The PDK used here is ASAP7 with modified .lib files: the timing, capacitance and power values were changed, while the .lef, .gds and wire RC files are unchanged. All results below are for the modified .lib, and differ from what the original PDK gives.

<file path="src/rtl/shift_register_sipo_rx_pkg.sv">
// rtl/shift_register_sipo_rx_pkg.sv - shared link defaults and receiver state encoding
package shift_register_sipo_rx_pkg;

  localparam int       LINK_WIDTH    = 32;
  localparam logic     LINK_IDLE_VAL = 1'b1;

  localparam logic [1:0] IDLE = 2'd0;
  localparam logic [1:0] DATA = 2'd1;
  localparam logic [1:0] STOP = 2'd2;

  typedef enum logic [1:0] {
    S_IDLE = IDLE,
    S_DATA = DATA,
    S_STOP = STOP
  } rx_state_t;

endpackage

</file>
<file path="src/rtl/shift_register_sipo_rx.sv">
// rtl/shift_register_sipo_rx.sv - LSB-first framed serial receiver with parallel word output
module shift_register_sipo_rx
  import shift_register_sipo_rx_pkg::*;
#(
  parameter int   WIDTH    = LINK_WIDTH,
  parameter logic IDLE_VAL = LINK_IDLE_VAL
) (
  input  logic             clk,
  input  logic             reset,
  input  logic             enable,
  input  logic             SI,
  output logic [WIDTH-1:0] PO,
  output logic             valid,
  output logic             frame_error,
  output logic             busy
);

  localparam int CW = $clog2(WIDTH);
  localparam logic [CW-1:0] LAST_BIT = CW'(WIDTH - 1);

  rx_state_t        state, state_next;
  logic [CW-1:0]    cnt, cnt_next;
  logic [WIDTH-1:0] shreg, shreg_next;
  logic [WIDTH-1:0] po_next;
  logic             valid_next, frame_error_next;

  always_ff @(posedge clk) begin
    if (reset) begin
      state       <= S_IDLE;
      cnt         <= '0;
      shreg       <= '0;
      PO          <= '0;
      valid       <= 1'b0;
      frame_error <= 1'b0;
      busy        <= 1'b0;
    end else begin
      state       <= state_next;
      cnt         <= cnt_next;
      shreg       <= shreg_next;
      PO          <= po_next;
      valid       <= valid_next;
      frame_error <= frame_error_next;
      busy        <= (state_next != S_IDLE);
    end
  end

  // Nothing advances outside strobe cycles, so inter-strobe glitches on SI are ignored.
  always_comb begin
    state_next       = state;
    cnt_next         = cnt;
    shreg_next       = shreg;
    po_next          = PO;
    valid_next       = 1'b0;
    frame_error_next = 1'b0;
    if (enable) begin
      case (state)
        S_IDLE: begin
          if (SI == ~IDLE_VAL) begin
            state_next = S_DATA;
            cnt_next   = '0;
          end
        end
        S_DATA: begin
          shreg_next = {SI, shreg[WIDTH-1:1]};
          if (cnt == LAST_BIT) begin
            state_next = S_STOP;
          end else begin
            cnt_next = cnt + 1'b1;
          end
        end
        S_STOP: begin
          // The stop strobe always returns to IDLE; start detection waits for the next strobe.
          state_next = S_IDLE;
          if (SI == IDLE_VAL) begin
            po_next    = shreg;
            valid_next = 1'b1;
          end else begin
            frame_error_next = 1'b1;
          end
        end
        default: begin
          state_next = S_IDLE;
        end
      endcase
    end
  end

endmodule
</file>
<file path="config.mk">
export PLATFORM = asap7
export DESIGN_NAME = shift_register_sipo_rx
export DESIGN_NICKNAME = d
export VERILOG_FILES = /design/src/rtl/shift_register_sipo_rx_pkg.sv /design/src/rtl/shift_register_sipo_rx.sv
export SDC_FILE = /design/constraint.sdc
export NUM_CORES = 1
export LEC_CHECK = 0
export BC_NLDM_LIB_FILES = /design/modified/asap7sc7p5t_AO_RVT_FF_nldm_211120.lib /design/modified/asap7sc7p5t_INVBUF_RVT_FF_nldm_220122.lib /design/modified/asap7sc7p5t_OA_RVT_FF_nldm_211120.lib /design/modified/asap7sc7p5t_SIMPLE_RVT_FF_nldm_211120.lib /design/modified/asap7sc7p5t_SEQ_RVT_FF_nldm_220123.lib
export BUFFER_PORTS_ARGS = -buffer_cell BUFx2_ASAP7_75t_R
export CAP_MARGIN = 0
export CORE_MARGIN = 3
export CORE_UTILIZATION = 63
export CORNER = BC
export DETAILED_ROUTE_END_ITERATION = 12
export GPL_ROUTABILITY_DRIVEN = 0
export PLACE_DENSITY = 0.86
export SLEW_MARGIN = 10
export SYNTH_ARGS = -nofsm -noshare
export SYNTH_HDL_FRONTEND = slang
export SYNTH_SLANG_ARGS = --single-unit
</file>
<file path="constraint.sdc">
# times in ps, capacitances in fF
create_clock -name clk -period 290 [get_ports clk]
set_input_delay 58 -clock clk [delete_from_list [all_inputs] [get_ports clk]]
set_output_delay 58 -clock clk [all_outputs]
set_load 5 [all_outputs]
</file>
<file path="asap7_excerpts/config.mk">
# Excerpt of asap7/config.mk
# A value set with ?= is a default, which the design's own settings replace.
export DONT_USE_CELLS          = *x1p*_ASAP7* *xp*_ASAP7*
export DONT_USE_CELLS          += SDF* ICG*
export PLACE_DENSITY ?= 0.60
export MIN_ROUTING_LAYER       ?= M2
export MIN_CLK_ROUTING_LAYER   ?= M4
export MAX_ROUTING_LAYER       ?= M7
</file>
<file path="asap7_excerpts/tech.lef">
# Excerpt of asap7/lef/asap7_tech_1x_201209.lef
LAYER M1
  TYPE ROUTING ;
  DIRECTION VERTICAL ;
  PITCH 0.036 ;
  WIDTH 0.018 ;
END M1
LAYER M2
  TYPE ROUTING ;
  DIRECTION HORIZONTAL ;
  WIDTH 0.018 ;
  PITCH 0.045 0.036 ;
END M2
LAYER M3
  TYPE ROUTING ;
  DIRECTION VERTICAL ;
  PITCH 0.036 ;
  WIDTH 0.018 ;
END M3
LAYER M4
  TYPE ROUTING ;
  DIRECTION HORIZONTAL ;
  PITCH 0.048 ;
  WIDTH 0.024 ;
END M4
LAYER M5
  TYPE ROUTING ;
  DIRECTION VERTICAL ;
  PITCH 0.048 ;
  WIDTH 0.024 ;
END M5
LAYER M6
  TYPE ROUTING ;
  DIRECTION HORIZONTAL ;
  PITCH 0.064 ;
  WIDTH 0.032 ;
END M6
LAYER M7
  TYPE ROUTING ;
  DIRECTION VERTICAL ;
  PITCH 0.064 ;
  WIDTH 0.032 ;
  TYPE ROUTING ;
  DIRECTION VERTICAL ;
END M7
# Excerpt of asap7/lef/asap7sc7p5t_28_R_1x_220121a.lef
SITE asap7sc7p5t
  CLASS CORE ;
  SIZE 0.054 BY 0.270 ;
END asap7sc7p5t
</file>
<file path="asap7_excerpts/setRC.tcl">
# Excerpt of asap7/setRC.tcl
# kohm/um and fF/um, for estimates until the routed wires are extracted.
set_layer_rc -layer M2 -resistance 4.62311E-02 -capacitance 1.84542E-01
set_layer_rc -layer M3 -resistance 3.63251E-02 -capacitance 1.53955E-01
set_layer_rc -layer M4 -resistance 2.03083E-02 -capacitance 1.89434E-01
set_layer_rc -layer M5 -resistance 1.93005E-02 -capacitance 1.71593E-01
set_layer_rc -layer M6 -resistance 1.18619E-02 -capacitance 1.76146E-01
set_layer_rc -layer M7 -resistance 1.25311E-02 -capacitance 1.47030E-01
set_wire_rc -signal -resistance 3.23151E-02 -capacitance 1.73323E-01
set_wire_rc -clock -resistance 5.13971E-02 -capacitance 1.44549E-01
</file>
<file path="asap7_excerpts/modified/cells.lib">
/* modified .lib: these are not the original PDK's values */
/* An excerpt, not the whole library; the values are the modified ones that the flow read. Cells:
   for some kinds of gate, the type with the most instances after synthesis of run 1. Some cells of
   the worst setup path after synthesis of run 1 are included. Some of that path's arcs have their
   delay table, with only the index points near the path's slews and loads. Of an arc's conditions,
   only those that set its delay on the path are kept. Further tables are examples, with their first
   few index points only. All files have the units and conditions of the first. Other cells,
   attributes and tables are omitted. */
/* /design/modified/asap7sc7p5t_AO_RVT_FF_nldm_211120.lib (modified) */
library (asap7sc7p5t_AO_RVT_FF_nldm_211120) {
  delay_model : table_lookup;
  capacitive_load_unit (1,ff);
  leakage_power_unit : "1pW";
  time_unit : "1ps";
  voltage_unit : "1V";
  nom_voltage : 0.77;
  lu_table_template (delay_template_7x7_x1) {
    variable_1 : input_net_transition;
    variable_2 : total_output_net_capacitance;
  }
  cell (AO21x1_ASAP7_75t_R) {
    area : 0.08748;
    leakage_power () {
      value : 30.3456;
    }
    pin (Y) {
      direction : output;
      function : "(A1 * A2) + (B)";
      max_capacitance : 46.08;
      timing () {
        related_pin : "A1";
        timing_sense : positive_unate;
        timing_type : combinational;
        cell_rise (delay_template_7x7_x1) {
          index_1 ("5, 10, 20");
          index_2 ("0.72, 1.44");
          values ( \
            "15.3819, 18.2195", \
            "16.4771, 19.3194", \
            "18.2905, 21.1848" \
          );
        }
      }
    }
    pin (A1) {
      direction : input;
      capacitance : 0.539407;
      rise_capacitance : 0.539407;
      fall_capacitance : 0.532089;
    }
    pin (A2) {
      direction : input;
      capacitance : 0.551731;
      rise_capacitance : 0.551731;
      fall_capacitance : 0.551581;
    }
    pin (B) {
      direction : input;
      capacitance : 0.551983;
      rise_capacitance : 0.545332;
      fall_capacitance : 0.551983;
    }
  }
}
/* /design/modified/asap7sc7p5t_INVBUF_RVT_FF_nldm_220122.lib (modified) */
library (asap7sc7p5t_INVBUF_RVT_FF_nldm_211120) {
  lu_table_template (delay_template_7x7_x1) {
    variable_1 : input_net_transition;
    variable_2 : total_output_net_capacitance;
  }
  cell (BUFx2_ASAP7_75t_R) {
    area : 0.0729;
    leakage_power () {
      value : 60.0152;
    }
    pin (Y) {
      direction : output;
      function : "A";
      max_capacitance : 92.16;
    }
    pin (A) {
      direction : input;
      capacitance : 0.4097;
      rise_capacitance : 0.4097;
      fall_capacitance : 0.409461;
    }
  }
  cell (BUFx3_ASAP7_75t_R) {
    area : 0.08748;
    pin (Y) {
      direction : output;
      function : "A";
      max_capacitance : 92.16;
      timing () {
        related_pin : "A";
        timing_sense : positive_unate;
        timing_type : combinational;
        cell_rise (delay_template_7x7_x1) {
          index_1 ("5, 10");
          index_2 ("1.44, 2.88");
          values ( \
            "11.8311, 13.5361", \
            "13.3904, 15.0732" \
          );
        }
      }
    }
    pin (A) {
      direction : input;
      capacitance : 0.492394;
      rise_capacitance : 0.49229;
      fall_capacitance : 0.492394;
    }
  }
  cell (INVx1_ASAP7_75t_R) {
    area : 0.04374;
    leakage_power () {
      value : 18.5912;
    }
    pin (Y) {
      direction : output;
      function : "!A";
      max_capacitance : 46.08;
      timing () {
        related_pin : "A";
        timing_sense : negative_unate;
        timing_type : combinational;
        cell_rise (delay_template_7x7_x1) {
          index_1 ("5, 10");
          index_2 ("0.72, 1.44");
          values ( \
            "6.28063, 8.66876", \
            "8.06795, 10.7023" \
          );
        }
      }
    }
    pin (A) {
      direction : input;
      capacitance : 0.629019;
      rise_capacitance : 0.628984;
      fall_capacitance : 0.629019;
    }
  }
}
/* /design/modified/asap7sc7p5t_OA_RVT_FF_nldm_211120.lib (modified) */
library (asap7sc7p5t_OA_RVT_FF_nldm_211120) {
  lu_table_template (delay_template_7x7_x1) {
    variable_1 : input_net_transition;
    variable_2 : total_output_net_capacitance;
  }
  power_lut_template (power_template_7x7_x1) {
    variable_1 : input_transition_time;
    variable_2 : total_output_net_capacitance;
  }
  cell (OA211x2_ASAP7_75t_R) {
    area : 0.11664;
    leakage_power () {
      value : 38.4545;
    }
    pin (Y) {
      direction : output;
      function : "(A1 * B * C) + (A2 * B * C)";
      max_capacitance : 92.16;
      timing () {
        related_pin : "B";
        timing_sense : positive_unate;
        timing_type : combinational;
        when : "(A1 * !A2 * C)";
        cell_rise (delay_template_7x7_x1) {
          index_1 ("5, 10, 20");
          index_2 ("1.44, 2.88, 5.76");
          values ( \
            "16.9875, 19.4302, 23.4903", \
            "17.854, 20.2959, 24.3579", \
            "19.6688, 22.1111, 26.1697" \
          );
        }
      }
      internal_power () {
        related_pin : "C";
        when : "(!A1 * A2 * B)";
        rise_power (power_template_7x7_x1) {
          index_1 ("5, 10");
          index_2 ("1.44, 2.88");
          values ( \
            "0.246708, 0.253158", \
            "0.244421, 0.250652" \
          );
        }
      }
    }
    pin (A1) {
      direction : input;
      capacitance : 0.465403;
      rise_capacitance : 0.46151;
      fall_capacitance : 0.465403;
    }
    pin (A2) {
      direction : input;
      capacitance : 0.49056;
      rise_capacitance : 0.490258;
      fall_capacitance : 0.49056;
    }
    pin (B) {
      direction : input;
      capacitance : 0.375835;
      rise_capacitance : 0.375835;
      fall_capacitance : 0.37005;
    }
    pin (C) {
      direction : input;
      capacitance : 0.384644;
      rise_capacitance : 0.384644;
      fall_capacitance : 0.377662;
    }
  }
}
/* /design/modified/asap7sc7p5t_SIMPLE_RVT_FF_nldm_211120.lib (modified) */
library (asap7sc7p5t_SIMPLE_RVT_FF_nldm_250407) {
  lu_table_template (delay_template_7x7) {
    variable_1 : input_net_transition;
    variable_2 : total_output_net_capacitance;
  }
  power_lut_template (power_template_7x7) {
    variable_1 : input_transition_time;
    variable_2 : total_output_net_capacitance;
  }
  cell (AND2x2_ASAP7_75t_R) {
    area : 0.08748;
    cell_leakage_power : 31.9863;
    leakage_power () {
      value : 31.9863;
    }
    pin (Y) {
      direction : output;
      function : "(A * B)";
      max_capacitance : 92.16;
      timing () {
        related_pin : "A";
        timing_sense : positive_unate;
        timing_type : combinational;
        cell_rise (delay_template_7x7) {
          index_1 ("5, 10, 20");
          index_2 ("1.44, 2.88");
          values ( \
            "13.0472, 15.2813", \
            "13.9181, 16.15", \
            "15.4723, 17.7161" \
          );
        }
      }
    }
    pin (A) {
      direction : input;
      capacitance : 0.52594;
      rise_capacitance : 0.52594;
      fall_capacitance : 0.515439;
    }
    pin (B) {
      direction : input;
      capacitance : 0.53662;
      rise_capacitance : 0.535809;
      fall_capacitance : 0.53662;
    }
  }
  cell (NAND2x1_ASAP7_75t_R) {
    area : 0.08748;
    cell_leakage_power : 29.9393;
    leakage_power () {
      value : 29.9393;
    }
    pin (Y) {
      direction : output;
      function : "(!A) + (!B)";
      max_capacitance : 46.08;
      timing () {
        related_pin : "B";
        timing_sense : negative_unate;
        timing_type : combinational;
        cell_rise (delay_template_7x7) {
          index_1 ("20, 40");
          index_2 ("0.72, 1.44");
          values ( \
            "9.34297, 11.9412", \
            "12.3966, 15.8007" \
          );
        }
      }
      internal_power () {
        related_pin : "B";
        rise_power (power_template_7x7) {
          index_1 ("5, 10, 20");
          index_2 ("0.72, 1.44, 2.88");
          values ( \
            "0.222733, 0.243519, 0.262538", \
            "0.203146, 0.22118, 0.242156", \
            "0.196221, 0.20701, 0.221484" \
          );
        }
      }
    }
    pin (A) {
      direction : input;
      capacitance : 1.01424;
      rise_capacitance : 1.01424;
      fall_capacitance : 0.982591;
    }
    pin (B) {
      direction : input;
      capacitance : 1.01572;
      rise_capacitance : 1.0142;
      fall_capacitance : 1.01572;
    }
  }
  cell (NAND2x2_ASAP7_75t_R) {
    area : 0.1458;
    pin (Y) {
      direction : output;
      function : "(!A) + (!B)";
      max_capacitance : 92.16;
      timing () {
        related_pin : "B";
        timing_sense : negative_unate;
        timing_type : combinational;
        cell_fall (delay_template_7x7) {
          index_1 ("5, 10");
          index_2 ("2.88, 5.76");
          values ( \
            "6.26892, 9.03997", \
            "7.61461, 10.438" \
          );
        }
      }
    }
    pin (A) {
      direction : input;
      capacitance : 1.97314;
      rise_capacitance : 1.97314;
      fall_capacitance : 1.91402;
    }
    pin (B) {
      direction : input;
      capacitance : 2.08845;
      rise_capacitance : 2.08487;
      fall_capacitance : 2.08845;
    }
  }
  cell (NOR2x1_ASAP7_75t_R) {
    area : 0.08748;
    cell_leakage_power : 29.3587;
    leakage_power () {
      value : 29.3587;
    }
    pin (Y) {
      direction : output;
      function : "(!A * !B)";
      max_capacitance : 46.08;
      timing () {
        related_pin : "A";
        timing_sense : negative_unate;
        timing_type : combinational;
        cell_rise (delay_template_7x7) {
          index_1 ("5, 10");
          index_2 ("0.72, 1.44, 2.88");
          values ( \
            "6.79579, 8.68784, 12.3885", \
            "8.01646, 9.9689, 13.688" \
          );
        }
      }
    }
    pin (A) {
      direction : input;
      capacitance : 1.12212;
      rise_capacitance : 1.08433;
      fall_capacitance : 1.12212;
    }
    pin (B) {
      direction : input;
      capacitance : 1.13732;
      rise_capacitance : 1.13732;
      fall_capacitance : 1.1353;
    }
  }
  cell (OR2x2_ASAP7_75t_R) {
    area : 0.08748;
    pin (Y) {
      direction : output;
      function : "(A) + (B)";
      max_capacitance : 92.16;
      timing () {
        related_pin : "B";
        timing_sense : positive_unate;
        timing_type : combinational;
        cell_fall (delay_template_7x7) {
          index_1 ("5, 10, 20");
          index_2 ("1.44, 2.88, 5.76");
          values ( \
            "16.5495, 19.0457, 23.2296", \
            "18.07, 20.5706, 24.7522", \
            "21.1598, 23.6465, 27.8376" \
          );
        }
      }
    }
    pin (A) {
      direction : input;
      capacitance : 0.453554;
      rise_capacitance : 0.443594;
      fall_capacitance : 0.453554;
    }
    pin (B) {
      direction : input;
      capacitance : 0.451913;
      rise_capacitance : 0.451913;
      fall_capacitance : 0.451462;
    }
  }
  cell (OR3x1_ASAP7_75t_R) {
    area : 0.08748;
    cell_leakage_power : 29.1227;
    leakage_power () {
      value : 29.1227;
    }
    pin (Y) {
      direction : output;
      function : "(A) + (B) + (C)";
      max_capacitance : 46.08;
    }
    pin (A) {
      direction : input;
      capacitance : 0.516419;
      rise_capacitance : 0.516419;
      fall_capacitance : 0.515449;
    }
    pin (B) {
      direction : input;
      capacitance : 0.484418;
      rise_capacitance : 0.475153;
      fall_capacitance : 0.484418;
    }
    pin (C) {
      direction : input;
      capacitance : 0.510552;
      rise_capacitance : 0.500199;
      fall_capacitance : 0.510552;
    }
  }
}
/* /design/modified/asap7sc7p5t_SEQ_RVT_FF_nldm_220123.lib (modified) */
library (asap7sc7p5t_SEQ_RVT_FF_nldm_220123) {
  lu_table_template (delay_template_7x7) {
    variable_1 : input_net_transition;
    variable_2 : total_output_net_capacitance;
  }
  power_lut_template (passive_power_template_7x1) {
    variable_1 : input_transition_time;
  }
  cell (DFFHQNx1_ASAP7_75t_R) {
    area : 0.2916;
    leakage_power () {
      value : 103.982;
    }
    pin (QN) {
      direction : output;
      function : "IQN";
      max_capacitance : 46.08;
      timing () {
        related_pin : "CLK";
        timing_sense : non_unate;
        timing_type : rising_edge;
        cell_rise (delay_template_7x7) {
          index_1 ("5, 10");
          index_2 ("0.72, 1.44");
          values ( \
            "39.8308, 43.7617", \
            "41.6868, 45.5708" \
          );
        }
      }
    }
    pin (CLK) {
      direction : input;
      capacitance : 0.480249;
      rise_capacitance : 0.476053;
      fall_capacitance : 0.480249;
      internal_power () {
        when : "(!D * !QN)";
        fall_power (passive_power_template_7x1) {
          index_1 ("5, 10, 20");
          values ( \
            "0.613148, 0.608199, 0.603794" \
          );
        }
      }
    }
    pin (D) {
      direction : input;
      capacitance : 0.571642;
      rise_capacitance : 0.571642;
      fall_capacitance : 0.569716;
    }
    ff (IQN,IQNN) {
      clocked_on : "CLK";
      next_state : "!D";
    }
  }
}
</file>
Results with the modified .lib:
Use of the excerpt's cells after synthesis of run 1
Cells by type: DFFHQNx1 (count 74, area 21.578 um2); OA211x2 (count 65, area 7.582 um2); NAND2x1 (count 65, area 5.686 um2); INVx1 (count 57, area 2.493 um2); BUFx2 (count 50, area 3.645 um2); BUFx3 (count 31, area 2.712 um2); OR3x1 (count 5, area 0.437 um2); NOR2x1 (count 4, area 0.350 um2); OR2x2 (count 4, area 0.350 um2); AND2x2 (count 3, area 0.262 um2); AO21x1 (count 2, area 0.175 um2); NAND2x2 (count 1, area 0.146 um2); types not in the excerpt (12) (count 20, area 2.901 um2); total (count 381, area 48.318 um2).

Slew, load and delay along the worst setup path after synthesis of run 1
OpenSTA, ideal clock, no wires.

Path kind: input to register. Input arrival: 58.0 ps.

Arc by arc: NAND2x2 (pins B -> Y, transitions rise -> fall, input transition 0.0 ps, output load 4.00 fF, arc delay 6.0 ps, output arrival 64.0 ps); OR2x2 (pins B -> Y, transitions fall -> fall, input transition 14.6 ps, output load 0.49 fF, arc delay 17.9 ps, output arrival 81.8 ps); BUFx3 (pins A -> Y, transitions fall -> fall, input transition 5.9 ps, output load 3.43 fF, arc delay 14.9 ps, output arrival 96.7 ps); BUFx3 (pins A -> Y, transitions fall -> fall, input transition 9.2 ps, output load 10.16 fF, arc delay 22.0 ps, output arrival 118.7 ps); NAND2x1 (pins B -> Y, transitions fall -> rise, input transition 20.2 ps, output load 0.38 fF, arc delay 8.1 ps, output arrival 126.8 ps); OA211x2 (pins B -> Y, transitions rise -> rise, input transition 12.0 ps, output load 0.49 fF, arc delay 16.6 ps, output arrival 143.4 ps); BUFx3 (pins A -> Y, transitions rise -> rise, input transition 6.3 ps, output load 0.57 fF, arc delay 11.2 ps, output arrival 154.6 ps).

Data arrival time: 154.6 ps. Required time: 272.5 ps. Slack: 117.8 ps.

Results with the modified .lib:
==> results of run 1 <==
-- state kept, by name, indices dropped and copies added, names as in the netlist --
name	cells
valid	1
shreg	32
state	2
cnt	5
busy	1
PO	32
frame_error	1
-- synthesized netlist by cell type (2+ instances only) --
| cell type | number | area share [%] |
|---|---|---|
| AND2x2_ASAP7_75t_R | 3 | 0.54 |
| OA211x2_ASAP7_75t_R | 65 | 16 |
| BUFx2_ASAP7_75t_R | 50 | 7.5 |
| AND3x1_ASAP7_75t_R | 2 | 0.36 |
| NOR2x1_ASAP7_75t_R | 4 | 0.72 |
| OAI21x1_ASAP7_75t_R | 4 | 0.97 |
| BUFx12f_ASAP7_75t_R | 3 | 1.6 |
| OR3x1_ASAP7_75t_R | 5 | 0.91 |
| AO21x1_ASAP7_75t_R | 2 | 0.36 |
| BUFx6f_ASAP7_75t_R | 3 | 0.91 |
| OR2x2_ASAP7_75t_R | 4 | 0.72 |
| BUFx3_ASAP7_75t_R | 31 | 5.6 |
| NAND2x1_ASAP7_75t_R | 65 | 12 |
| DFFHQNx1_ASAP7_75t_R | 74 | 45 |
| INVx1_ASAP7_75t_R | 57 | 5.2 |
-- cells by family (layout without fill, tap and decap cells) --
family / Yosys count / after routing / share of synthesized area [%]
buffers and inverters: 144 / 109 / 20.9
AOI/OAI and AO/OA: 73 / 73 / 17.5
DFF: 74 / 74 / 44.7
and+or+nand+nor: 90 / 90 / 17.0
-- final timing paths --
kind,from,end,slack (ps),cells past startpoint
max,state[0]$_SDFF_PP0_,PO[18]$_SDFFE_PP0P_,95,4
min,reset,busy$_SDFF_PP0_,20,2
max reg2reg,state[0]$_SDFF_PP0_,PO[18]$_SDFFE_PP0P_,95,4
min reg2reg,cnt[1]$_SDFFE_PP0P_,cnt[1]$_SDFFE_PP0P_,50,2
-- cell usage in the layout (no fill, tap or decap) --
cell type,count
DFFHQNx1_ASAP7_75t_R,74
OA211x2_ASAP7_75t_R,65
NAND2x1_ASAP7_75t_R,65
INVx1_ASAP7_75t_R,57
BUFx2_ASAP7_75t_R,47
OR3x1_ASAP7_75t_R,5
NOR2x1_ASAP7_75t_R,4
OR2x2_ASAP7_75t_R,4
OAI21x1_ASAP7_75t_R,4
AND2x2_ASAP7_75t_R,3
AND3x1_ASAP7_75t_R,2
AO21x1_ASAP7_75t_R,2
BUFx3_ASAP7_75t_R,2
OR5x1_ASAP7_75t_R,1
NAND2x2_ASAP7_75t_R,1
AND2x4_ASAP7_75t_R,1
OR4x1_ASAP7_75t_R,1
AND4x1_ASAP7_75t_R,1
OA21x2_ASAP7_75t_R,1
AND3x4_ASAP7_75t_R,1
AND5x1_ASAP7_75t_R,1
OA22x2_ASAP7_75t_R,1
BUFx12_ASAP7_75t_R,1
INVx2_ASAP7_75t_R,1
BUFx6f_ASAP7_75t_R,1
-- critical path: cells and delay by family (launching register included) --
kind	cells	cell delay (ps)
AND/OR/NAND/NOR	3	81
flip-flops	1	71
AO/OA/AOI/OAI	1	18
-- layout make-up --
class,count,share of cell area (%)
inverter,57,5.35
sequential,74,46.3
tap,62,3.88
timing repair buffer,40,6.45
clock buffer,11,2.10
multi-input combinational,163,35.8
clock inverter,1,0.125
-- metal layers --
| metal | vias to the layer above | part of all wire (%) | track usage [%] |
|---|---|---|---|
| M1 | 1083 | - | - |
| M5 | 0 | 2.8 | 1.23 |
| M4 | 29 | 8.6 | 2.06 |
| M2 | 1323 | 39 | 7.70 |
| M6 | 0 | 0 | 0 |
| M3 | 89 | 49 | 8.05 |
| M7 | - | 0 | 0 |
-- stage by stage --
| step | util, % | total power [mW] | std cells | cell area [um2] | setup slack [ps] |
|---|---|---|---|---|---|
| final | 64.0 | 0.562 | 408 | 46.6 | 94.8 |
| after global routing | 64.0 | 0.578 | 408 | 46.6 | 89.7 |
| after CTS | 64.0 | 0.565 | 408 | 46.6 | 101 |
| after detailed placement | 62.6 | 0.392 | 396 | 45.5 | 93.7 |
| after global placement | 62.6 | 0.391 | 396 | 45.5 | 96.9 |
| after floorplan | - | 0.397 | 381 | 48.3 | 118 |
-- report_power, final --
group | switching [mW] | leakage [nW] | internal, mW | total, mW
Sequential | 0.00943 | 8.40 | 0.332 | 0.342
Combinational | 0.0191 | 8.14 | 0.0180 | 0.0372
Clock | 0.109 | 0.491 | 0.0747 | 0.184
Total | 0.137 | 17.0 | 0.425 | 0.562
==> impl.org, run 1 <==
** Drt
- After detailed routing, the total wire length is 673 um.
- Summed over all nets, wire length on M4 after detailed routing comes to 58 um.
- Once detail routing completed, the nets flagged for antenna violations numbered 0.
- Total routed wire length on the M2 layer :: 265 um
- After detailed routing, the number of remaining DRC violations is 0.
- DR iter-0 viols :: 83
- Count of TritonRoute iterations in the first routing pass :: 4
- Per-cell via count in the routed design :: 6.19
- Sum of M3 wire segment lengths after detailed routing :: 330 um
- The detailed router placed 2524 vias in this run.
- Routed wire length per instance :: 1.65 um

** Timing
- Final Hold Fails :: 0
- Hold is met by 20.1 ps.
- Setup skew after layout :: 4.01 ps
- Final cycle utilization of the critical path :: 67.3%
- For the pin with the worst max-slew slack, the measured transition is 99.2 ps.
- Setup repair after global routing left no endpoint under its margin.
- Setup violations remaining at the end of the flow were counted as 0.
- The max-slew violation count was 0.
- Counting I/O delays and the setup requirement, the final critical path takes 195 ps.
- In this run the tightest slew margin relative to its limit is 69.0%.
- For the final routed database, the setup TNS stands at 0 ps.
- Maximum frequency from static timing analysis :: 5.12 GHz

** Placement
- I/O Buffers :: 38
- Half-perimeter wire length of the detailed placement result :: 479 um

** Power
- Leak Pwr :: 17.0 nW
- Cell area power density :: 12100 mW/mm2
- VDD sags by at most 2930 uV.

** Synth
- Sequential-to-total area share from yosys stat :: 44.7%
- Async SR Flop Fraction :: 0%
- The number of nets handed over by synthesis was 385.
- Avg Synthesized Cell Area :: 0.127 um2
- In this run the cell area of the synthesized design comes to 48.3 um2.
- Synthesis produced 381 cells.
- Count of different cell masters after synthesis :: 24
- Register bit total from synthesis :: 74
- Count of yosys warnings during synthesis :: 1
- In the synthesized netlist the dominant register cell turns out to be DFFHQNx1_ASAP7_75t_R.

** Outcome
- The flow ran to the end, and the final reports show no timing, DRC or antenna violations.

** Job
- Max-cap violations in this run came to 0.

** Clock network
- The number of clock buffers added by TritonCTS is 9.
- Counting every sink on the clock net gives 74.
- Maximum buffer depth of the clock tree :: 2
- CTS placed an instance of BUFx2_ASAP7_75t_R at the clock tree root.
- TritonCTS clock tree :: done
- H-tree depth :: 3
- Buffers inserted to repair hold after CTS numbered 0.
- Post-CTS setup-driven buffer insertion count :: 0
- The number of gates resized after CTS was 0.
- After clock tree synthesis, the clock-pin slew on the worst setup and hold paths is 23 ps.
- Skew-Pair Late Insertion Delay :: 42 ps

** Hold path
- Type of the tightest min-delay check :: input port to flip-flop

** Die
- During I/O placement, the number of pins put on the boundary was 39.
- The initial utilization of the core area, before any placement, comes to 66.4%.
- Num rows :: 31
- From bottom edge to top edge, the die measures 14.8 um.
- Area enclosed by the die boundary :: 218 um2
- Die span in x :: 14.8 um
- The region available for standard cell placement spans 72.8 um2.

** GRT
- After global routing the overflow that remains totals 0.
- Vias in the first global route :: 2419
- The first global-routing pass estimated 1110 um of wire.
- Total Routing Usage GR :: 3.93%
- Maximum number of pins on one net before global-route repair :: 66

** Layout
- The net count of the finished layout is 349.
- The area growth from synthesis to layout is -3.59%.
- The post-route netlist has 37.3% of its cells at a drive strength greater than 1.
- Registers take 21.6 um2.
- The filler cells instantiated in the layout total 377.
- 0 antenna diodes ended up in the layout.
- Summing all multi-input logic gate instances after layout gives 16.7 um2.

** Worst setup path
- Stage delay of the slowest cell on the critical path :: 71 ps
- STA puts the critical path data required time at 324 ps.
- Critical path endpoint category :: flip-flop
- For the worst setup path, the data arrival time is 229 ps.
- Setup crit start kind :: flip-flop
- Worst-path fanout max :: 65
- The setup path with the least slack is of type flip-flop to flip-flop.
- Traced cell by cell, the critical path runs through AND2x4 > AND3x4 > NAND2x1 > OA211x2.
- Slowest cell on the critical path :: DFFHQNx1_ASAP7_75t_R
(Power assumes the default switching activity.)
==> run 2, diff against run 1 <==
- ABC_AREA: default -> 1
- CORE_UTILIZATION: 63 -> 53
- PLACE_DENSITY: 0.86 -> 0.78
- clock period: 290 -> 160 ps (I/O delays scaled with it)
Results with the modified .lib:
==> run 2 against run 1 <==
Worst hold slack worse by 18 ps. Area after synthesis is 1.7% lower. Critical path depth is 2 higher. Largest cell class unchanged. Wire length is 12% higher. Power is 88% higher. First-iteration DRC count is 3.6% lower.
==> impl.org, run 2 <==
** Outcome
- The flow ran to the end, and the final reports show no timing, DRC or antenna violations.

** Synth
- The number of cells produced by synthesis came to 380 (-0.26%).
- The area of the mapped netlist came to 47.5 um2 (-1.7%).
- The fraction of synthesized cell area taken by the top area cell type was 45.4% (+0.75 points).
- The register bit total from synthesis was 74 (unchanged).
- Synthesized netlist net count :: 384 (-0.26%)
- Most frequently used cell type in the post-synthesis netlist :: INVx1_ASAP7_75t_R
- The average cell area after synthesis came to 0.125 um2 (-1.4%).
- The share of the yosys chip area belonging to registers came to 45.4% (+0.75 points).
- The count of unique library cells instantiated by Yosys is 24 (unchanged).
- Biggest area consumer among synthesized cells :: DFFHQNx1_ASAP7_75t_R
- Cell types with the highest counts after synthesis :: INVx1_ASAP7_75t_R (78), DFFHQNx1_ASAP7_75t_R (74), OA21x2_ASAP7_75t_R (63), NAND2x1_ASAP7_75t_R (39), OA211x2_ASAP7_75t_R (33)
- By area the synthesized netlist is led by DFFHQNx1_ASAP7_75t_R (45%), OA21x2_ASAP7_75t_R (14%), OA211x2_ASAP7_75t_R (8.1%), INVx1_ASAP7_75t_R (7.2%), NAND2x1_ASAP7_75t_R (7.2%).
- Most instantiated flip-flop cell in the synthesis netlist :: DFFHQNx1_ASAP7_75t_R
- Count of yosys warnings during synthesis :: 1 (unchanged)
- Async SR Flop Fraction :: 0% (unchanged)

** Worst setup path
- Bufs and invs on worst path :: 2 (+2)
- Type of the setup path with the least slack :: flip-flop to flip-flop
- The highest net fanout along the worst path was 22 (-66%).
- The depth of the worst register-to-register path is 6 (+2).
- Flop2flop setup slack :: 4 ps (-91 ps)
- Startpoint of the most critical register-to-register path :: state[0]$_SDFF_PP0_
- Slowest cell on the critical path :: DFFHQNx1_ASAP7_75t_R
- Critical path endpoint category :: flip-flop
- The maximum cell stage delay along the critical path is 50 ps (-21 ps).
- The required arrival time at the worst endpoint came to 196 ps (-128 ps).
- Setup crit start kind :: flip-flop
- In this run the critical register-to-register path is captured at shreg[9]$_SDFFE_PP0P_.
- Traced cell by cell, the critical path runs through BUFx3 > NOR2x2 > NAND2x2 > BUFx6f > NAND2x1 > OA211x2.
- Gate family responsible for the most delay along the worst path :: flip-flops
- The data arrival time of the critical path was 192 ps (-37 ps).

** GRT
- The largest net degree at the start of global routing came to 44 (-33%).
- First-pass GRT wire length :: 1230 um (+11%)
- The number of global-route vias before repair was 2582 (+6.7%).
- The global-route congestion overflow total is 0 (unchanged).
- Total Routing Usage GR :: 3.83% (-0.096 points)

** Power
- Part of the total power dissipated in sequential elements :: 58.1% (-2.6 points)
- The net switching power came to 302 uW (+120%).
- The switching share of power came to 28.6% (+4.1 points).
- Leak Pwr :: 20.8 nW (+22%)
- The combinational share of power is 8.5% (+1.9 points).
- The worst-case vdd ir drop is 5240 uV (+79%).
- Clock group share of total power :: 33.4% (+0.8 points)
- The internal power came to 755 uW (+78%).
- Cell area power density :: 20300 mW/mm2 (+68%)

** Die
- Num rows :: 34 (+9.7%)
- The area of the die was 239 um2 (+9.9%).
- Initial Util :: 55.1% (-11 points)
- The area inside the core boundary was 86.3 um2 (+19%).
- Vertical die dimension :: 15.5 um (+4.8%)
- I/O pin cnt :: 39 (unchanged)
- Die span in x :: 15.5 um (+4.8%)

** Timing
- The transition time of the tightest slew-check pin is 51.6 ps (-47.6 ps).
- Max-slew headroom :: 83.9% (+15 points)
- The final period demand of the worst path is 156 ps (-38.9 ps).
- The final clock period utilization by the worst path is 97.7% (+30 points).
- Final Max Tran Viols :: 0 (unchanged)
- The clock skew after layout was 4.41 ps (+0.401 ps).
- RSZ-0062 raised after global routing :: true
- Maximum frequency from static timing analysis :: 6.40 GHz (+25%)
- Endpoints failing setup :: 0 (unchanged)
- Final Hold Fails :: 0 (unchanged)
- The accumulated negative setup slack was 0 ps (unchanged).

** Drt
- Per-cell via count in the routed design :: 5.94 (-3.9%)
- Post-DRT Antenna Nets :: 0 (unchanged)
- Total Wirelength :: 751 um (+12%)
- The average routed wire per standard cell came to 1.58 um (-3.9%).
- The routed via count came to 2817 (+12%).
- DR iter-0 viols :: 80 (-3.6%)
- Count of TritonRoute iterations in the first routing pass :: 4 (unchanged)
- Post-detailed-route DRC marker count :: 0 (unchanged)

** Placement
- I/O Buffers :: 38 (unchanged)
- Half-perimeter wire length of the detailed placement result :: 541 um (+13%)

** Clock network
- Clk sinks :: 74 (unchanged)
- CTS Buf Count :: 9 (unchanged)
- The post-CTS clock slew at the launch and capture registers of the worst setup and hold paths was 29 ps (+5 ps).
- TritonCTS built the clock tree.
- The H-tree depth came to 3 (unchanged).
- The insertion delay to the later sink of the worst-skew pair is 45 ps (+3 ps).
- The cell sitting at the root of the clock tree is a BUFx2_ASAP7_75t_R.
- The maximum number of buffers from clock root to sink was 2 (unchanged).

** Layout
- The final core area utilization was 60.3% (-3.7 points).
- Antenna diode count :: 0 (unchanged)
- The largest registers in the layout are PO: 32 flops, shreg: 32 flops, cnt: 5 flops.
- Fraction of layout instances using a drive strength above 1 :: 47.3% (+10 points)
- Layout Area Growth over Synthesis :: 9.42%
- Most common cell after layout, fill and taps aside :: INVx1_ASAP7_75t_R
- Most frequent cells in the layout :: INVx1_ASAP7_75t_R (77), DFFHQNx1_ASAP7_75t_R (74), OA21x2_ASAP7_75t_R (63)
- The number of nets at the end of the flow was 405 (+16%).

** Job
- MaxCap Viol Count :: 0 (unchanged)

** Hold path
- The instance count along the most critical hold path was 3 (+1).
- The worst hold path begins at reset.
- For hold timing, the worst endpoint is busy$_SDFF_PP0_.
- Type of the tightest min-delay check :: input port to flip-flop
-- run 2: cell count changes in the layout (fill, tap and decap cells not counted), sizes merged, moves of 2 or more --
| cell | previous run | this run |
|---|---|---|
| NOR2 | 4 | 11 |
| OR3 | 5 | 0 |
| INV | 58 | 87 |
| OR2 | 4 | 0 |
| OA211 | 65 | 33 |
| AND3 | 3 | 1 |
| BUF | 51 | 76 |
| OA21 | 1 | 63 |
| OAI21 | 4 | 9 |
| NAND2 | 66 | 40 |
-- run 2: cell families after synthesis --
family | synth area share [%]
and+or+nand+nor | 11.7
xor gates and xnor gates | 0.338
buffers and inverters | 18.0
DFF | 45.4
AOI/OAI and AO/OA | 24.6
-- run 2: stage by stage --
step / setup slack, ps / power (mW) / cells / cell area (um2) / hold WS [ps]
floorplan: -12.7 / 0.738 / 380 / 47.8 / 38.4
finish: 3.65 / 1.06 / 474 / 52.0 / 2.44
global placement: 6.88 / 0.723 / 445 / 49.2 / 42.2
global route: -2.20 / 1.09 / 474 / 52.0 / 0.714
CTS: 1.66 / 1.06 / 462 / 50.5 / 1.37
detailed placement: 4.02 / 0.724 / 445 / 49.2 / 42.2
-- run 2: worst max-delay path by stage --
stage                              startpoint  slack, ps                      to  depth (start not counted)
after floorplan           state[1]$_SDFF_PP0_        -13  shreg[14]$_SDFFE_PP0P_                          8
after global placement    state[1]$_SDFF_PP0_          7     cnt[1]$_SDFFE_PP0P_                          6
after detailed placement  state[1]$_SDFF_PP0_          4     cnt[3]$_SDFFE_PP0P_                          6
after CTS                 PO[24]$_SDFFE_PP0P_          2                  PO[24]                          2
after global routing      PO[30]$_SDFFE_PP0P_         -2                  PO[30]                          2
final                     state[0]$_SDFF_PP0_          4   shreg[9]$_SDFFE_PP0P_                          6
-- run 2: repair_timing --
item                       4_1_cts  5_1_grt
hold buffers                     1        1
gates resized for setup          0       30
hold endpoints to repair         2        1
setup endpoints to repair        0       30
setup buffers                    0       11
-- run 2: worst min-delay path: stages --
cell and delay, ps:
BUFx2_ASAP7_75t_R 10, BUFx2_ASAP7_75t_R 16, OAI21x1_ASAP7_75t_R 6
-- run 2: power groups by stage --
stage	Combinational [mW]	Sequential, mW	Clock [mW]
after global routing	0.0950	0.615	0.382
final	0.0894	0.614	0.353
after floorplan	0.102	0.636	0
after CTS	0.0872	0.614	0.358
after global placement	0.0852	0.637	0
after detailed placement	0.0863	0.638	0
-- run 2: layer usage --
layer / wire [um] / global-route usage, %
M2: 307 / 8.37
M3: 357 / 7.14
M4: 56 / 1.79
M5: 30 / 1.38
M6: 0 / 0
M7: 0 / 0
-- run 2: cell type report --
cell class / count / area, um2
sequential: 74 / 21.6
fill: 476 / 34.3
clock buffer: 9 / 0.656
clock inverter: 7 / 0.539
inverter: 80 / 3.57
multi-input combinational: 169 / 17.4
tap: 68 / 1.98
timing repair buffer: 67 / 6.23
==> run 3, diff against run 2 <==
- CORE_MARGIN: 3 -> 2
- REMOVE_ABC_BUFFERS: default -> 1
Results with the modified .lib:
==> run 3 against run 2 <==
Global-route usage rose by 1.2 points. Sequential share of layout area fell by 0.73 points. Non-clock buffer count did not move. Register-to-register slack improved by 3 ps. Largest cell class unchanged. Largest power group unchanged.
==> impl.org, run 3 (synthesized netlist as in run 2, its figures left out) <==
** Die
- The initial core utilization came to 55.1% (unchanged).
- The height of the die is 13.5 um (-13%).
- Core Footprint :: 86.3 um2 (unchanged)
- Area enclosed by the die boundary :: 181 um2 (-24%)
- Num rows :: 34 (unchanged)
- The number of placed I/O pins is 39 (unchanged).
- The x dimension of the die is 13.5 um (-13%).

** Worst setup path
- Worst-path fanout max :: 2 (-91%)
- The critical path starts at PO[26]$_SDFFE_PP0P_.
- The internal reg-to-reg setup slack is 7 ps (+3 ps).
- STA classifies the critical path endpoint as an output port.
- Count of cells along the worst register-to-register path :: 6 (unchanged)
- Worst setup endpoint :: PO[26]
- The critical path is of the flip-flop to output port type.
- In this run the critical register-to-register path is captured at PO[15]$_SDFFE_PP0P_.
- STA classifies the critical path startpoint as a flip-flop.
- The data arrival time of the critical path is 121 ps (-71 ps).
- Required time of the critical path :: 128 ps (-68 ps)
- In this run the critical register-to-register path is launched from state[1]$_SDFF_PP0_.

** Layout
- The area growth from synthesis to layout is 11.4%.
- The final cell count without fillers came to 474 (unchanged).
- Most frequent cells in the layout :: INVx1_ASAP7_75t_R (78), DFFHQNx1_ASAP7_75t_R (74), OA21x2_ASAP7_75t_R (63)
- The final antenna diode count is 0 (unchanged).
- The final core area utilization is 61.4% (+1.1 points).
- Leaving out fill and tap cells, the most frequent cell in the layout is INVx1_ASAP7_75t_R.
- Fraction of layout instances using a drive strength above 1 :: 46.8% (-0.49 points)
- The largest registers in the layout are PO: 32 flops, shreg: 32 flops, cnt: 5 flops.
- The number of nets at the end of the flow is 405 (unchanged).

** Timing
- RSZ-0062 raised after global routing :: true
- The worst path setup slack after routing came to 6.52 ps (+2.86 ps).
- Max-slew headroom :: 85.6% (+1.7 points)
- The final clock period utilization by the worst path was 95.9% (-1.8 points).
- The clock skew after layout came to 3.87 ps (-0.534 ps).
- The max-slew violation count is 0 (unchanged).
- Final Hold Fails :: 0 (unchanged)
- The total of endpoints with negative setup slack in the final report was 0 (unchanged).
- The fmax was 6.52 GHz (+1.9%).
- The transition time of the tightest slew-check pin was 46.1 ps (-5.46 ps).
- The final period demand of the worst path came to 153 ps (-2.86 ps).

** Outcome
- Run status :: finished clean

** Power
- The worst-case vdd ir drop came to 8280 uV (+58%).
- The total power came to 1.29 mW (+22%).
- Cell area power density :: 24400 mW/mm2 (+20%)
- Leak Pwr :: 21.6 nW (+3.5%)

** GRT
- Vias in the first global route :: 2652 (+2.7%)
- The global-route usage over all layers is 5.03% (+1.2 points).
- Sum of overflow across all layers after global routing :: 0 (unchanged)
- First-pass GRT wire length :: 1200 um (-2.4%)
- The largest net degree at the start of global routing came to 34 (-23%).

** Drt
- The length of routed M3 wiring was 346 um (-3.1%).
- Total routed wire length on the M2 layer :: 287 um (-6.5%)
- The sum of routed wire length over all layers is 710 um (-5.5%).
- DR iter-0 viols :: 73 (-8.8%)
- The number of design rule violations left after detail routing is 0 (unchanged).
- Routed wire length per instance :: 1.50 um (-5.5%)
- M4 WL post-DR :: 59 um (+5.4%)
- Number of vias in the routed layout :: 2783 (-1.2%)
- The count of antenna-violating nets left after detailed routing came to 0 (unchanged).
- The per-cell via count in the routed design came to 5.87 (-1.2%).
- Count of TritonRoute iterations in the first routing pass :: 3 (-1)

** Clock network
- Maximum buffer depth of the clock tree :: 2 (unchanged)
- TritonCTS clock tree :: done
- Skew-Pair Late Insertion Delay :: 45 ps (about the same)
- CTS Buf Count :: 9 (unchanged)
- The post-CTS clock slew at the launch and capture registers of the worst setup and hold paths came to 25 ps (-3 ps).
- The H-tree depth came to 3 (unchanged).
- Clock tree root driver cell :: BUFx2_ASAP7_75t_R
- Clk sinks :: 74 (unchanged)

** Hold path
- In this run the worst hold path is classified as input port to flip-flop.

** Placement
- The worst setup slack after placement came to 4.37 ps (+0.348 ps).
- The post-detailed-placement half-perimeter wirelength is 505 um (-6.5%).
- Number of cells in the design after placement :: 451 (+1.3%)
- I/O Buffers :: 38 (unchanged)

** Job
- The max-cap violation count was 0 (unchanged).
run 3: cell types whose count changed in the layout (fill, tap and decap cells not counted), sizes merged:
cell	before	now
BUF	76	81
INV	87	82
run 3: repair_timing:
action                                 CTS  global route
resized for setup                        0            29
setup endpoints to repair                0            40
endpoints found under the hold margin    2             1
setup buffers                            0             5
hold buffers                             1             1
run 3: power by group:
| group | total, mW | leakage, nW | switching [mW] | internal, mW |
|---|---|---|---|---|
| clock network | 0.587 | 1.33 | 0.230 | 0.356 |
| registers | 0.614 | 8.40 | 0.0114 | 0.602 |
| logic | 0.0922 | 11.9 | 0.0479 | 0.0443 |
| total | 1.29 | 21.6 | 0.290 | 1.00 |
run 3: metrics by stage:
step,hold slack [ps],cell area [um2],setup TNS [ps]
2_1_floorplan,25.5,42.5,-5459
3_3_place_gp,42.6,49.7,0
3_5_place_dp,42.8,49.7,0
4_1_cts,1.47,52.0,0
5_1_grt,0.279,52.9,-5.24
6_report,3.68,52.9,0
run 3: routing by layer:
layer | global-route usage (%) | vias to the layer above | part of all wire, %
M7 | 0 | - | 0
M1 | - | 1197 | -
M6 | 0 | 0 | 0
M2 | 10.6 | 1461 | 40
M5 | 1.30 | 0 | 2.4
M4 | 2.71 | 28 | 8.3
M3 | 9.95 | 97 | 49
run 3: critical path, stage by stage (launching register included):
cell and delay (ps):
DFFHQNx1_ASAP7_75t_R 46, INVx1_ASAP7_75t_R 12, BUFx3_ASAP7_75t_R 19
run 3: area by class of cell:
| class | instances | area, um2 |
|---|---|---|
| clock inverters | 2 | 0.160 |
| repair buffers | 67 | 6.18 |
| flip-flops and latches | 74 | 21.6 |
| inverters | 80 | 3.56 |
| well taps | 68 | 1.98 |
| fillers | 458 | 33.3 |
| multi-input cells | 169 | 17.4 |
| clock buffers | 14 | 2.08 |
run 3: worst min path at each step:
| stage | startpoint | to | slack, ps | cells past startpoint |
|---|---|---|---|---|
| final | reset | busy$_SDFF_PP0_ | 4 | 3 |
| after global routing | enable | frame_error$_SDFF_PP0_ | 0.3 | 2 |
| after CTS | SI | shreg[31]$_SDFFE_PP0P_ | 1 | 2 |
| after detailed placement | reset | busy$_SDFF_PP0_ | 43 | 2 |
| after global placement | reset | busy$_SDFF_PP0_ | 43 | 2 |
| after floorplan | reset | busy$_SDFF_PP0_ | 26 | 1 |
